The PDK used here is IHP SG13G2 with a modified .lib file: the timing, capacitance and power values were changed, while the .lef, .gds and wire RC files are unchanged. All results below are for the modified .lib, and differ from what the original PDK gives.

--- src/rtl/control_unit.sv ---
// K&S processor sequencer: fetch/decode/execute FSM driving the data_path
// control strobes, RAM write strobe, halt flag and retired-instruction count.
package k_and_s_pkg;
   typedef enum logic [3:0] {
      I_NOP    = 4'd0,
      I_LOAD   = 4'd1,
      I_STORE  = 4'd2,
      I_MOVE   = 4'd3,
      I_ADD    = 4'd4,
      I_SUB    = 4'd5,
      I_AND    = 4'd6,
      I_OR     = 4'd7,
      I_BRANCH = 4'd8,
      I_BZERO  = 4'd9,
      I_BNZERO = 4'd10,
      I_BNEG   = 4'd11,
      I_BNNEG  = 4'd12,
      I_BOV    = 4'd13,
      I_HALT   = 4'd14
   } decoded_instruction_type;
endpackage

module control_unit
   import k_and_s_pkg::*;
#(
   parameter int COUNT_W = 16
) (
   input  logic                    clk,
   input  logic                    rst_n,
   input  decoded_instruction_type decoded_instruction,
   input  logic                    zero_op,
   input  logic                    neg_op,
   input  logic                    unsigned_overflow,
   input  logic                    signed_overflow,
   output logic                    branch,
   output logic                    pc_enable,
   output logic                    ir_enable,
   output logic                    addr_sel,
   output logic                    c_sel,
   output logic [1:0]              operation,
   output logic                    write_reg_enable,
   output logic                    flags_reg_enable,
   output logic                    ram_write_enable,
   output logic                    halt,
   output logic [COUNT_W-1:0]      instr_count
);

   typedef enum logic [2:0] {
      S_INIT,
      S_FETCH,
      S_DECODE,
      S_EXEC,
      S_HALT
   } state_t;

   localparam logic [COUNT_W-1:0] ONE = COUNT_W'(1);

   state_t state;
   logic   armed;
   logic   short_instr;
   logic   take;
   logic   retire;
   logic   unused_flags;

   assign unused_flags = unsigned_overflow;

   always_comb begin
      short_instr = 1'b1;
      case (decoded_instruction)
         I_LOAD, I_STORE, I_MOVE,
         I_ADD, I_SUB, I_AND, I_OR,
         I_BRANCH, I_BZERO, I_BNZERO,
         I_BNEG, I_BNNEG, I_BOV,
         I_HALT: short_instr = 1'b0;
         default: short_instr = 1'b1;
      endcase
   end

   always_comb begin
      take = 1'b0;
      case (decoded_instruction)
         I_BRANCH: take = 1'b1;
         I_BZERO:  take = zero_op;
         I_BNZERO: take = !zero_op;
         I_BNEG:   take = neg_op;
         I_BNNEG:  take = !neg_op;
         I_BOV:    take = signed_overflow;
         default:  take = 1'b0;
      endcase
   end

   assign retire = (state == S_EXEC)
                || (state == S_DECODE && short_instr);

   // armed holds S_INIT for one full cycle after reset release
   always_ff @(posedge clk or negedge rst_n) begin
      if (!rst_n) begin
         state       <= S_INIT;
         armed       <= 1'b0;
         instr_count <= '0;
      end else begin
         armed <= 1'b1;
         if (retire)
            instr_count <= instr_count + ONE;
         unique case (state)
            S_INIT:   if (armed) state <= S_FETCH;
            S_FETCH:  state <= S_DECODE;
            S_DECODE: begin
               if (decoded_instruction == I_HALT)
                  state <= S_HALT;
               else if (short_instr)
                  state <= S_FETCH;
               else
                  state <= S_EXEC;
            end
            S_EXEC:   state <= S_FETCH;
            S_HALT:   state <= S_HALT;
            default:  state <= S_INIT;
         endcase
      end
   end

   always_comb begin
      branch           = 1'b0;
      pc_enable        = 1'b0;
      ir_enable        = 1'b0;
      addr_sel         = 1'b0;
      c_sel            = 1'b0;
      operation        = 2'b00;
      write_reg_enable = 1'b0;
      flags_reg_enable = 1'b0;
      ram_write_enable = 1'b0;
      halt             = 1'b0;
      unique case (state)
         S_FETCH:  ir_enable = 1'b1;
         S_DECODE: pc_enable = 1'b1;
         S_EXEC: begin
            case (decoded_instruction)
               I_LOAD: begin
                  addr_sel         = 1'b1;
                  c_sel            = 1'b1;
                  write_reg_enable = 1'b1;
               end
               I_STORE: begin
                  addr_sel         = 1'b1;
                  ram_write_enable = 1'b1;
               end
               // source sits on both ALU inputs, OR passes it through
               I_MOVE: begin
                  operation        = 2'b11;
                  write_reg_enable = 1'b1;
               end
               I_ADD, I_SUB, I_AND, I_OR: begin
                  operation        = decoded_instruction[1:0];
                  write_reg_enable = 1'b1;
                  flags_reg_enable = 1'b1;
               end
               default: begin
                  pc_enable = take;
                  branch    = take;
               end
            endcase
         end
         S_HALT:   halt = 1'b1;
         default:  ;
      endcase
   end

endmodule
--- config.mk ---
export PLATFORM = ihp-sg13g2
export DESIGN_NAME = control_unit
export DESIGN_NICKNAME = d
export VERILOG_FILES = /design/src/rtl/control_unit.sv
export SDC_FILE = /design/constraint.sdc
export NUM_CORES = 1
export LEC_CHECK = 0
export ABC_AREA = 1
export BUFFER_PORTS_ARGS = -buffer_cell sg13g2_buf_2
export CAP_MARGIN = 0
export CORE_MARGIN = 22
export CORE_UTILIZATION = 44
export DETAILED_ROUTE_END_ITERATION = 16
export LIB_FILES = /design/modified/sg13g2_stdcell_typ_1p20V_25C.lib
export PLACE_DENSITY = 0.73
export SLEW_MARGIN = 20
export SYNTH_ARGS = -nofsm -noshare
export SYNTH_HDL_FRONTEND = slang
export SYNTH_SLANG_ARGS = --single-unit
--- constraint.sdc ---
create_clock -name clk -period 0.8 [get_ports clk]
set_input_delay 0.04 -clock clk [delete_from_list [all_inputs] [get_ports clk]]
set_output_delay 0.04 -clock clk [all_outputs]
set_load 0.01 [all_outputs]
--- ihp-sg13g2_excerpts/config.mk ---
# Some lines of ihp-sg13g2/config.mk
# The design's config.mk overrides what is set with ?=.
export DONT_USE_CELLS += \
sg13g2_lgcp_1 \
sg13g2_sighold \
sg13g2_slgcp_1 \
sg13g2_dfrbp_2
export CORE_MARGIN ?= 17.5
export PLACE_DENSITY ?= 0.65
export MIN_ROUTING_LAYER    ?= Metal2
export MAX_ROUTING_LAYER    ?= Metal5
--- ihp-sg13g2_excerpts/tech.lef ---
# Some lines of ihp-sg13g2/lef/sg13g2_tech.lef
LAYER Metal2
  TYPE ROUTING ;
  DIRECTION VERTICAL ;
  PITCH 0.48 ;
  WIDTH 0.20 ;
END Metal2
LAYER Metal3
  TYPE ROUTING ;
  DIRECTION HORIZONTAL ;
  PITCH 0.42 ;
  WIDTH 0.20 ;
END Metal3
LAYER Metal4
  TYPE ROUTING ;
  DIRECTION VERTICAL ;
  PITCH 0.48 ;
  WIDTH 0.20 ;
END Metal4
LAYER Metal5
  TYPE ROUTING ;
  DIRECTION HORIZONTAL ;
  PITCH 0.42 ;
  WIDTH 0.20 ;
END Metal5
# Some lines of ihp-sg13g2/lef/sg13g2_stdcell.lef
SITE CoreSite
  CLASS CORE ;
  SIZE 0.48 BY 3.78 ;
END CoreSite
--- ihp-sg13g2_excerpts/setRC.tcl ---
# Some lines of ihp-sg13g2/setRC.tcl
# kohm/um and pF/um, for estimates until the routed wires are extracted.
set_layer_rc -layer Metal2 -resistance 2.53519E-03 -capacitance 1.69121E-04
set_layer_rc -layer Metal3 -resistance 1.54329E-03 -capacitance 1.82832E-04
set_layer_rc -layer Metal4 -resistance 6.31424E-04 -capacitance 1.66454E-04
set_layer_rc -layer Metal5 -resistance 6.84051E-04 -capacitance 8.57431E-05
set_wire_rc -signal -resistance 2.07259E-03 -capacitance 1.73072E-04
set_wire_rc -clock -resistance 2.48603E-03 -capacitance 1.44812E-04
--- ihp-sg13g2_excerpts/modified/cells.lib ---
/* modified .lib: these are not the original PDK's values */
/* Excerpt of the modified library that the flow read. Cells: for some kinds of gate, the type with
   the most instances after synthesis. It also covers part of the worst setup path after synthesis.
   Delay tables are given for some arcs of that path, cut to the rows and columns near its slews and
   loads. Of an arc's conditions, only those that set its delay on the path are kept. The other
   tables are samples, cut to their first index points. Other cells, attributes and tables are
   omitted. */
/* /design/modified/sg13g2_stdcell_typ_1p20V_25C.lib (modified) */
library (sg13g2_stdcell_typ_1p20V_25C) {
  delay_model : table_lookup;
  capacitive_load_unit (1,pf);
  leakage_power_unit : "1pW";
  time_unit : "1ns";
  voltage_unit : "1V";
  nom_voltage : 1.2;
  power_lut_template (POWER_7x7ds1) {
    variable_1 : input_transition_time;
    variable_2 : total_output_net_capacitance;
  }
  lu_table_template (TIMING_DELAY_7x7ds1) {
    variable_1 : input_net_transition;
    variable_2 : total_output_net_capacitance;
  }
  power_lut_template (passive_POWER_7x1ds1) {
    variable_1 : input_transition_time;
  }
  cell (sg13g2_a21o_1) {
    area : 12.7008;
    cell_leakage_power : 109.224;
    pin (X) {
      direction : "output";
      function : "((A1*A2)+B1)";
      max_capacitance : 0.3;
      timing () {
        related_pin : "A1";
        timing_sense : positive_unate;
        timing_type : combinational;
        cell_rise (TIMING_DELAY_7x7ds1) {
          index_1 ("0.0186, 0.0966");
          index_2 ("0.001, 0.0234, 0.039");
          values ( \
            "0.0621919, 0.116624, 0.150514", \
            "0.0898151, 0.144343, 0.178217" \
          );
        }
      }
    }
    pin (A1) {
      direction : "input";
      capacitance : 0.00209254;
    }
    pin (A2) {
      direction : "input";
      capacitance : 0.00216165;
    }
    pin (B1) {
      direction : "input";
      capacitance : 0.00202636;
    }
  }
  cell (sg13g2_buf_16) {
    area : 45.36;
    cell_leakage_power : 1052.9;
    pin (X) {
      direction : "output";
      function : "A";
      max_capacitance : 4.8;
      timing () {
        related_pin : "A";
        timing_sense : positive_unate;
        timing_type : combinational;
        cell_rise (TIMING_DELAY_7x7ds1) {
          index_1 ("0.0186, 0.0966");
          index_2 ("0.001, 0.3744");
          values ( \
            "0.0358205, 0.0831629", \
            "0.0599104, 0.108017" \
          );
        }
      }
    }
    pin (A) {
      direction : "input";
      capacitance : 0.0132989;
    }
  }
  cell (sg13g2_dfrbpq_1) {
    area : 48.9888;
    cell_leakage_power : 745.353;
    pin (Q) {
      direction : "output";
      function : "IQ";
      max_capacitance : 0.3;
      timing () {
        related_pin : "CLK";
        timing_sense : non_unate;
        timing_type : rising_edge;
        cell_rise (TIMING_DELAY_7x7ds1) {
          index_1 ("0.0186, 0.0966, 0.174");
          index_2 ("0.001, 0.0234, 0.039");
          values ( \
            "0.12505, 0.177245, 0.211898", \
            "0.155106, 0.207762, 0.242507", \
            "0.175642, 0.2282, 0.262937" \
          );
        }
      }
    }
    pin (CLK) {
      direction : "input";
      capacitance : 0.00252041;
      internal_power () {
        rise_power (passive_POWER_7x1ds1) {
          index_1 ("0.0186, 0.0966");
          values ( \
            "0.00684902, 0.00660951" \
          );
        }
      }
    }
    pin (D) {
      direction : "input";
      capacitance : 0.00129185;
    }
    pin (RESET_B) {
      direction : "input";
      capacitance : 0.00462886;
    }
    ff (IQ,IQN) {
      clear : "RESET_B'";
      clocked_on : "CLK";
      next_state : "D";
    }
  }
  cell (sg13g2_inv_1) {
    area : 5.4432;
    cell_leakage_power : 56.7029;
    pin (Y) {
      direction : "output";
      function : "!(A)";
      max_capacitance : 0.3;
      internal_power () {
        related_pin : "A";
        rise_power (POWER_7x7ds1) {
          index_1 ("0.0186, 0.0966");
          index_2 ("0.001, 0.0234, 0.039");
          values ( \
            "0.00101731, 0.0013082, 0.0013042", \
            "0.00101701, 0.00114627, 0.00119763" \
          );
        }
      }
    }
    pin (A) {
      direction : "input";
      capacitance : 0.00298215;
    }
  }
  cell (sg13g2_inv_4) {
    area : 10.8864;
    pin (Y) {
      direction : "output";
      function : "!(A)";
      max_capacitance : 1.2;
      timing () {
        related_pin : "A";
        timing_sense : negative_unate;
        timing_type : combinational;
        cell_fall (TIMING_DELAY_7x7ds1) {
          index_1 ("0.0186, 0.0966");
          index_2 ("0.001, 0.0936");
          values ( \
            "0.0141502, 0.0627394", \
            "0.0278229, 0.102379" \
          );
        }
      }
    }
    pin (A) {
      direction : "input";
      capacitance : 0.0116699;
    }
  }
  cell (sg13g2_nand2_1) {
    area : 7.2576;
    cell_leakage_power : 80.4331;
    pin (Y) {
      direction : "output";
      function : "!(A*B)";
      max_capacitance : 0.3;
    }
    pin (A) {
      direction : "input";
      capacitance : 0.00285707;
    }
    pin (B) {
      direction : "input";
      capacitance : 0.00294834;
    }
  }
  cell (sg13g2_nand2_2) {
    area : 10.8864;
    pin (Y) {
      direction : "output";
      function : "!(A*B)";
      max_capacitance : 0.6;
      timing () {
        related_pin : "A";
        timing_sense : negative_unate;
        timing_type : combinational;
        cell_fall (TIMING_DELAY_7x7ds1) {
          index_1 ("0.0186, 0.0966, 0.174, 0.3294");
          index_2 ("0.001, 0.0468");
          values ( \
            "0.0185985, 0.0860863", \
            "0.032605, 0.113823", \
            "0.0405078, 0.137915", \
            "0.0511448, 0.175819" \
          );
        }
      }
    }
    pin (A) {
      direction : "input";
      capacitance : 0.0055357;
    }
    pin (B) {
      direction : "input";
      capacitance : 0.005656;
    }
  }
  cell (sg13g2_nor2_1) {
    area : 7.2576;
    cell_leakage_power : 88.7281;
    pin (Y) {
      direction : "output";
      function : "!(A+B)";
      max_capacitance : 0.3;
      timing () {
        related_pin : "B";
        timing_sense : negative_unate;
        timing_type : combinational;
        cell_rise (TIMING_DELAY_7x7ds1) {
          index_1 ("0.0186, 0.0966, 0.174");
          index_2 ("0.001, 0.0234, 0.039");
          values ( \
            "0.0223295, 0.105767, 0.162526", \
            "0.0367405, 0.128008, 0.18483", \
            "0.0445247, 0.148963, 0.206595" \
          );
        }
      }
      internal_power () {
        related_pin : "B";
        rise_power (POWER_7x7ds1) {
          index_1 ("0.0186, 0.0966");
          index_2 ("0.001, 0.0234, 0.039");
          values ( \
            "0.00231879, 0.0027525, 0.0027551", \
            "0.0022322, 0.00248956, 0.00252643" \
          );
        }
      }
    }
    pin (A) {
      direction : "input";
      capacitance : 0.00285824;
    }
    pin (B) {
      direction : "input";
      capacitance : 0.00274392;
    }
  }
  cell (sg13g2_o21ai_1) {
    area : 9.072;
    cell_leakage_power : 129.173;
    pin (Y) {
      direction : "output";
      function : "!((A1+A2)*B1)";
      max_capacitance : 0.3;
      timing () {
        related_pin : "A1";
        timing_sense : negative_unate;
        timing_type : combinational;
        cell_rise (TIMING_DELAY_7x7ds1) {
          index_1 ("0.0186, 0.0966");
          index_2 ("0.001, 0.0234, 0.039");
          values ( \
            "0.0454522, 0.152066, 0.225069", \
            "0.0648368, 0.174102, 0.247297" \
          );
        }
      }
    }
    pin (A1) {
      direction : "input";
      capacitance : 0.00242752;
    }
    pin (A2) {
      direction : "input";
      capacitance : 0.00240523;
    }
    pin (B1) {
      direction : "input";
      capacitance : 0.00231093;
    }
  }
  cell (sg13g2_or2_1) {
    area : 9.072;
    cell_leakage_power : 93.0649;
    pin (X) {
      direction : "output";
      function : "(A+B)";
      max_capacitance : 0.3;
      timing () {
        related_pin : "A";
        timing_sense : positive_unate;
        timing_type : combinational;
        cell_rise (TIMING_DELAY_7x7ds1) {
          index_1 ("0.0186, 0.0966");
          index_2 ("0.001, 0.0234");
          values ( \
            "0.052421, 0.113777", \
            "0.0869833, 0.148826" \
          );
        }
      }
    }
    pin (A) {
      direction : "input";
      capacitance : 0.00185156;
    }
    pin (B) {
      direction : "input";
      capacitance : 0.00172284;
    }
  }
  cell (sg13g2_tiehi) {
    area : 7.2576;
    cell_leakage_power : 66.776;
    pin (L_HI) {
      direction : "output";
      function : "1";
    }
  }
  cell (sg13g2_xnor2_1) {
    area : 14.5152;
    cell_leakage_power : 155.814;
    pin (Y) {
      direction : "output";
      function : "!(A^B)";
      max_capacitance : 0.3;
    }
    pin (A) {
      direction : "input";
      capacitance : 0.00567801;
    }
    pin (B) {
      direction : "input";
      capacitance : 0.00513919;
    }
  }
  cell (sg13g2_xor2_1) {
    area : 14.5152;
    pin (X) {
      direction : "output";
      function : "(A^B)";
      max_capacitance : 0.3;
      timing () {
        related_pin : "B";
        timing_sense : positive_unate;
        timing_type : combinational;
        when : "!A";
        cell_rise (TIMING_DELAY_7x7ds1) {
          index_1 ("0.0186, 0.0966");
          index_2 ("0.001, 0.0234");
          values ( \
            "0.0696187, 0.189113", \
            "0.0987437, 0.220257" \
          );
        }
      }
    }
    pin (A) {
      direction : "input";
      capacitance : 0.00580272;
    }
    pin (B) {
      direction : "input";
      capacitance : 0.00518697;
    }
  }
}
(results with the modified .lib)
-- After elaboration in Yosys (flattened, before gate mapping)
Memory sizes are Yosys's and may differ from the RTL's.
Index checks and enable logic that the tools add are counted.
- ROM bits: 16
- output and inout port bits: 27
- latch bits: 0
- logic and storage cells: 55
- memories kept: 1
- input bits: 10
- bits in writable memories: 0
- flip-flop bits (word level): 20
- add/sub/neg operators: 1
- bitwise gates (word level): 0
- order comparisons: 0
- reduce and logical (&&, ||, !) cells: 9
- shifts and indexed selects: 0
- eq/ne operators: 19
- $mul: 0
- muxes and demuxes: 22
- div/mod/pow operators: 0
- memories (memory ; depth ; width ; read ports ; clocked after Yosys merged registers in ; write ports ; line ; RTL):
    (no name shown) ; 16 ; 1 ; 1 ; 0 ; 0 ; 69 ; case (decoded_instruction)
- operators by type and width (kind ; number):
    4-bit equality test, second input constant ; 7
    16-bit by 1-bit adder with 16-bit output, second input constant ; 1
    4-bit by 3-bit equality test with 1-bit output, second input constant ; 4
    3-bit case mux with 5 select lines ; 1
    1-bit 2-to-1 mux ; 14
    4-bit by 2-bit equality test with 1-bit output, second input constant ; 2
    7-bit OR reduction ; 1
    3-bit by 2-bit equality test with 1-bit output, second input constant ; 2
    3-bit 2-to-1 mux ; 2
    1-bit case mux with 6 select lines ; 1
    6-bit OR reduction ; 1
    4-bit by 1-bit equality test with 1-bit output, second input constant ; 1
    2-bit 2-to-1 mux ; 2
    2-bit case mux with 2 select lines ; 1
    4-bit OR reduction ; 1
    3-bit by 1-bit equality test with 1-bit output, second input constant ; 1
    3-bit equality test, second input constant ; 1
    3-bit logical NOT ; 1
    1-bit logical NOT ; 2
    2-bit != test, second input constant ; 1
    1-bit case mux with 2 select lines ; 1
    2-bit OR reduction ; 1
    1-bit logical AND ; 1
    1-bit logical OR ; 1

-- Depth between registers and ports, before layout
- depth after elaboration: 4
- depth in mapped cells: 12
- gate-level depth less buffers: 11

-- Least setup slack after synthesis
No wires, ideal clock.
- kind: flip-flop to flip-flop
- start point: register state[1]
- end point: register instr_count[5]
- stages on the path, launching flop included: 8
- period minus slack after synthesis: 0.728 ns
- path buffers: 0
- data required time: 0.702 ns
- path slack: 0.072 ns
- library setup time: 0.098 ns
- arrival: 0.630 ns
- cell sequence: dfrbpq_1 inv_2 nor2_1 inv_4 nor4_2 nand2_2 nor3_2 xor2_1
- cells in the longest elaborated chain, start to end: 3
- elaborated cells between the ends (all ways): 4
- classes of those cells: eq/ne (2); reduce/logical (2)
- ends and longest elaborated chain (element ; line ; RTL):
    start: declaration ; 58 ; state_t state;
    start signal: assignment ; 98 ; state <= S_INIT;
    start signal: assignment ; 106 ; S_INIT: if (armed) state <= S_FETCH;
    start signal: assignment ; 107 ; S_FETCH: state <= S_DECODE;
    3-bit by 2-bit equality test with 1-bit output ; 93 ; || (state == S_DECODE && short_instr);
    1-bit logical AND ; 93 ;
    1-bit logical OR * ; 93 ;
    end signal: assignment ; 104 ; instr_count <= instr_count + ONE;
    end: declaration ; 45 ; output logic [COUNT_W-1:0] instr_count
Every way passes the cells marked *; elsewhere a longest branch is shown, timed or not.
A chain may end at the register's enable or synchronous reset.

-- Worst setup path in the final report
- start point: register instr_count[3]
- end point: register instr_count[15]
- cells in the longest elaborated chain, start to end: 1
- ends and longest elaborated chain (element ; line):
    16-bit by 1-bit adder with 16-bit output ; 104
No other way between the ends.

-- Use of the excerpt's cells after synthesis
- instances and area (cell type ; number ; area (µm²)):
    nor2_1 ; 21 ; 152.4
    dfrbpq_1 ; 20 ; 979.8
    inv_1 ; 19 ; 103.4
    nand2_1 ; 13 ; 94.3
    xnor2_1 ; 6 ; 87.1
    a21o_1 ; 4 ; 50.8
    nand2_2 ; 3 ; 32.7
    o21ai_1 ; 3 ; 27.2
    xor2_1 ; 2 ; 29.0
    buf_16 ; 1 ; 45.4
    inv_4 ; 1 ; 10.9
    or2_1 ; 1 ; 9.1
    tiehi ; 1 ; 7.3
    other types (16) ; 45 ; 475.3
    all cells ; 140 ; 2104.7

-- Slew, load and delay along the worst setup path after synthesis
No wires, ideal clock.
- kind: flip-flop to flip-flop
- launch clock arrival: 0.0000 ns
- arcs (cell type ; arc ; edges ; input transition (ns) ; fanout ; load (pF) ; cell delay (ns) ; arrival at the output (ns)):
    dfrbpq_1 ; CLK to Q ; rise to rise ; 0.0000 ; 5 ; 0.0175 ; 0.1563 ; 0.1563
    inv_2 ; A to Y ; rise to fall ; 0.0645 ; 1 ; 0.0027 ; 0.0260 ; 0.1823
    nor2_1 ; B to Y ; fall to rise ; 0.0162 ; 2 ; 0.0150 ; 0.0738 ; 0.2561
    inv_4 ; A to Y ; rise to fall ; 0.0884 ; 4 ; 0.0137 ; 0.0362 ; 0.2923
    nor4_2 ; C to Y ; fall to rise ; 0.0246 ; 4 ; 0.0193 ; 0.1280 ; 0.4203
    nand2_2 ; A to Y ; rise to fall ; 0.1389 ; 3 ; 0.0125 ; 0.0595 ; 0.4798
    nor3_2 ; C to Y ; fall to rise ; 0.0457 ; 3 ; 0.0104 ; 0.0613 ; 0.5410
    xor2_1 ; B to X ; rise to rise ; 0.0655 ; 1 ; 0.0013 ; 0.0887 ; 0.6297
- arrival: 0.6297 ns
- data required time: 0.7020 ns
- path slack: 0.0723 ns

(results with the modified .lib)
==> metrics <==
status=complete, no violations; Post-Place Cell Area=2460 µm²; Placer Congestion=0.544; gr ovfl total=0; first-pass GRT wire length=6390 µm; final hold vios=0; final setup fails=0; Die Y=113 µm; Area Overhead vs Synth=21.9%; clock tree sinks=20; crit path launch type=flip-flop; n_diodes=0; CTS buffer count=5; crit path DAT=790 ps; CP peak stage delay=160 ps; Worst-Margin Slew=123 ps; Buffers on Ports=35; pwr dens=890 nW/µm²; mapped cell area=2100 µm²; Max Clk Rate=1300 MHz; CTS clk-pin slew, worst paths=30 ps; Initial Utilization=45.1%; max-fanout violation count=0; TritonCTS clock tree=done; Sw Pwr=813 µW; Max Slew Vio Count=0; Yosys Warn Count=1; # IOs=37; Net Sw Frac=35.6%; Synth Area per Inst=15.0 µm²; Reg power frac=50.8%; initial antenna violation count=0; Clk pwr share=12.1%; final worst slack=32.2 ps; largest net degree at the start of global routing=9; pre-CTS setup slack=8.43 ps; ANT nets after route=0; combinational share of power=37.1%; worst skew pair latency=110 ps; crit path cell chain=inv_2 > nor2_1 > nand2_1 > nor2b_2 > nand4_1 > buf_2 > nor3_2 > nand4_1 > nand2_1 > nand2_1; Peak supply drop=15300 µV; CTS hold repair buffers=0; Rows=18; First-pass DRT Iterations=4; Worst R2R Setup Slack=30 ps; Buf/Inv on CP=2; Max H-tree Level=2; # Taps=0; Core Area=4670 µm²; Syn Inst Count=140; Worst Path Max Fanout=4; DP Wirelength=3330 µm; CP required=820 ps; critical path's slowest cell=dfrbpq_2; CP top delay family=simple AND/OR/NAND/NOR gates; Critical Path Most Common Cell=nand2_1; Slew headroom=95.1%; leak pwr=0.158 µW; WS Path Type=reg2reg; vias in the first global route=1061; nature of the critical path endpoint=flip-flop; Die ar.=12800 µm²; Bufs on Longest Clock Path=2; Post-Place Cells=185; Seq/Total Area, Yosys=46.6%; hold crit path type=in2async; Tmin final=768 ps; Post-Layout Cell Count=194; final wirelength=4180 µm; Clk Tree Root Cell=buf_2; share of cells above drive strength 1=35.1%; post-DR vias/cell=5.65; # nets final=206; vias after detailed routing=1096; DR WL/cell=21.6 µm; maxcap violations=0; drc violations=0; post-synthesis cell type count=29; Fin Setup TNS=0 ps; Final Cycle Share=96.0%; final worst clock skew=3.28 ps; #FFs+latches synth=20; All-Layer GR Usage=4.56%; Final Instance Area=2570 µm²; DR iter-0 viols=53; Int Pwr=1470 µW; die width=113 µm; Synthesized Nets=150
-- path summary, 6_finish.rpt --
kind,start,to,cells after the start
worst max-delay path,instr_count[3],instr_count[15],10
worst min-delay path,rst_n,instr_count[7],1
worst max register to register,instr_count[3],instr_count[15],10
worst min register to register,armed,state[0],2
max in group asynchronous,rst_n,instr_count[10],2
min in group clk,decoded_instruction[3],state[2],4
-- cell families after synthesis --
family | count (synthesis) | share of synthesized area (%)
xor+xnor | 8 | 5.52
compound gates | 11 | 5.77
simple gates | 75 | 32.3
other cells | 1 | 0.345
buf+inv | 25 | 9.48
flops | 20 | 46.6
-- cell usage in the layout, fill, tap and decap left out --
master | Yosys | final
inv_4 | 1 | 1
nor2b_1 | 6 | 5
buf_2 | 0 | 43
nand2_2 | 3 | 3
nand2b_1 | 2 | 2
tiehi | 1 | 1
nor3_1 | 10 | 8
dfrbpq_1 | 20 | 16
nor4_1 | 1 | 1
o21ai_1 | 3 | 3
xnor2_1 | 6 | 6
buf_1 | 0 | 12
inv_2 | 3 | 3
inv_8 | 1 | 1
a221oi_1 | 1 | 1
nand2_1 | 13 | 13
a22oi_1 | 1 | 1
nor2b_2 | 1 | 2
nor4_2 | 1 | 1
xor2_1 | 2 | 2
nand3_1 | 6 | 6
nor2_2 | 3 | 4
dfrbpq_2 | 0 | 4
or2_1 | 1 | 1
nor3_2 | 3 | 5
nand4_1 | 3 | 3
nand2b_2 | 1 | 1
inv_1 | 19 | 19
nor2_1 | 21 | 20
a21o_1 | 4 | 4
a21oi_1 | 2 | 2
-- routing by layer --
metal   track usage (%)  wire [µm]  vias to the layer above
Metal5                0          0                        -
Metal1                -          -                      570
Metal2             11.7       2250                      512
Metal3             7.18       1890                       14
Metal4                0         40                        0
-- worst register-to-register path: cells and delay by family (launching register included) --
family | cells | stage delay [ps]
DFF | 1 | 160
and+or+nand+nor | 8 | 410
buffers and inverters | 2 | 100
-- per-stage QoR --
stage	utilization (%)	total power, µW	hold WS, ps
final	54.9	2280	84.4
after global routing	54.9	2480	77.7
after CTS	53.6	2280	81.7
after detailed placement	52.6	2000	200
after global placement	52.6	1970	197
after floorplan	-	1660	105
-- power by group through the flow --
stage,combinational (µW),clock [µW],sequential [µW]
floorplan,450,0,1210
detailed placement,838,0,1160
global placement,820,0,1150
global route,976,322,1190
CTS,839,283,1150
finish,848,275,1160
-- registers in the layout (all words and copies together), names as in the netlist --
name,count
instr_count,16
state,3
armed,1
-- cell usage after synthesis --
| cell type | instances | area share [%] |
|---|---|---|
| a22oi_1 | 1 | 0.52 |
| a221oi_1 | 1 | 0.69 |
| nor2_2 | 3 | 1.6 |
| nor4_1 | 1 | 0.52 |
| nor2b_1 | 6 | 2.6 |
| o21ai_1 | 3 | 1.3 |
| nand2b_1 | 2 | 0.86 |
| inv_4 | 1 | 0.52 |
| xnor2_1 | 6 | 4.1 |
| a21o_1 | 4 | 2.4 |
| a21oi_1 | 2 | 0.86 |
| or2_1 | 1 | 0.43 |
| inv_1 | 19 | 4.9 |
| nor3_2 | 3 | 2.3 |
| nor2_1 | 21 | 7.2 |
| dfrbpq_1 | 20 | 47 |
| nor2b_2 | 1 | 0.60 |
| xor2_1 | 2 | 1.4 |
| nand4_1 | 3 | 1.6 |
| nor3_1 | 10 | 4.3 |
| buf_16 | 1 | 2.2 |
| nor4_2 | 1 | 1.0 |
| inv_8 | 1 | 0.86 |
| nand2b_2 | 1 | 0.69 |
| tiehi | 1 | 0.34 |
| nand2_2 | 3 | 1.6 |
| nand2_1 | 13 | 4.5 |
| nand3_1 | 6 | 2.6 |
| inv_2 | 3 | 1.0 |
-- cell type report --
type                       instances  area (µm²)
multi-input combinational         94         940
timing repair buffer              50         432
inverter                          24         154
fill                             287        2100
sequential                        20         987
clock buffer                       5        45.4
tie                                1        7.26
-- what timing repair did --
action / in CTS / in global routing
setup buffers: 0 / 4
gates resized for setup: 0 / 9
setup endpoints to repair: 1 / 10
pin swaps: 1 / 2
No activity file was read; power rests on OpenSTA's default activity.
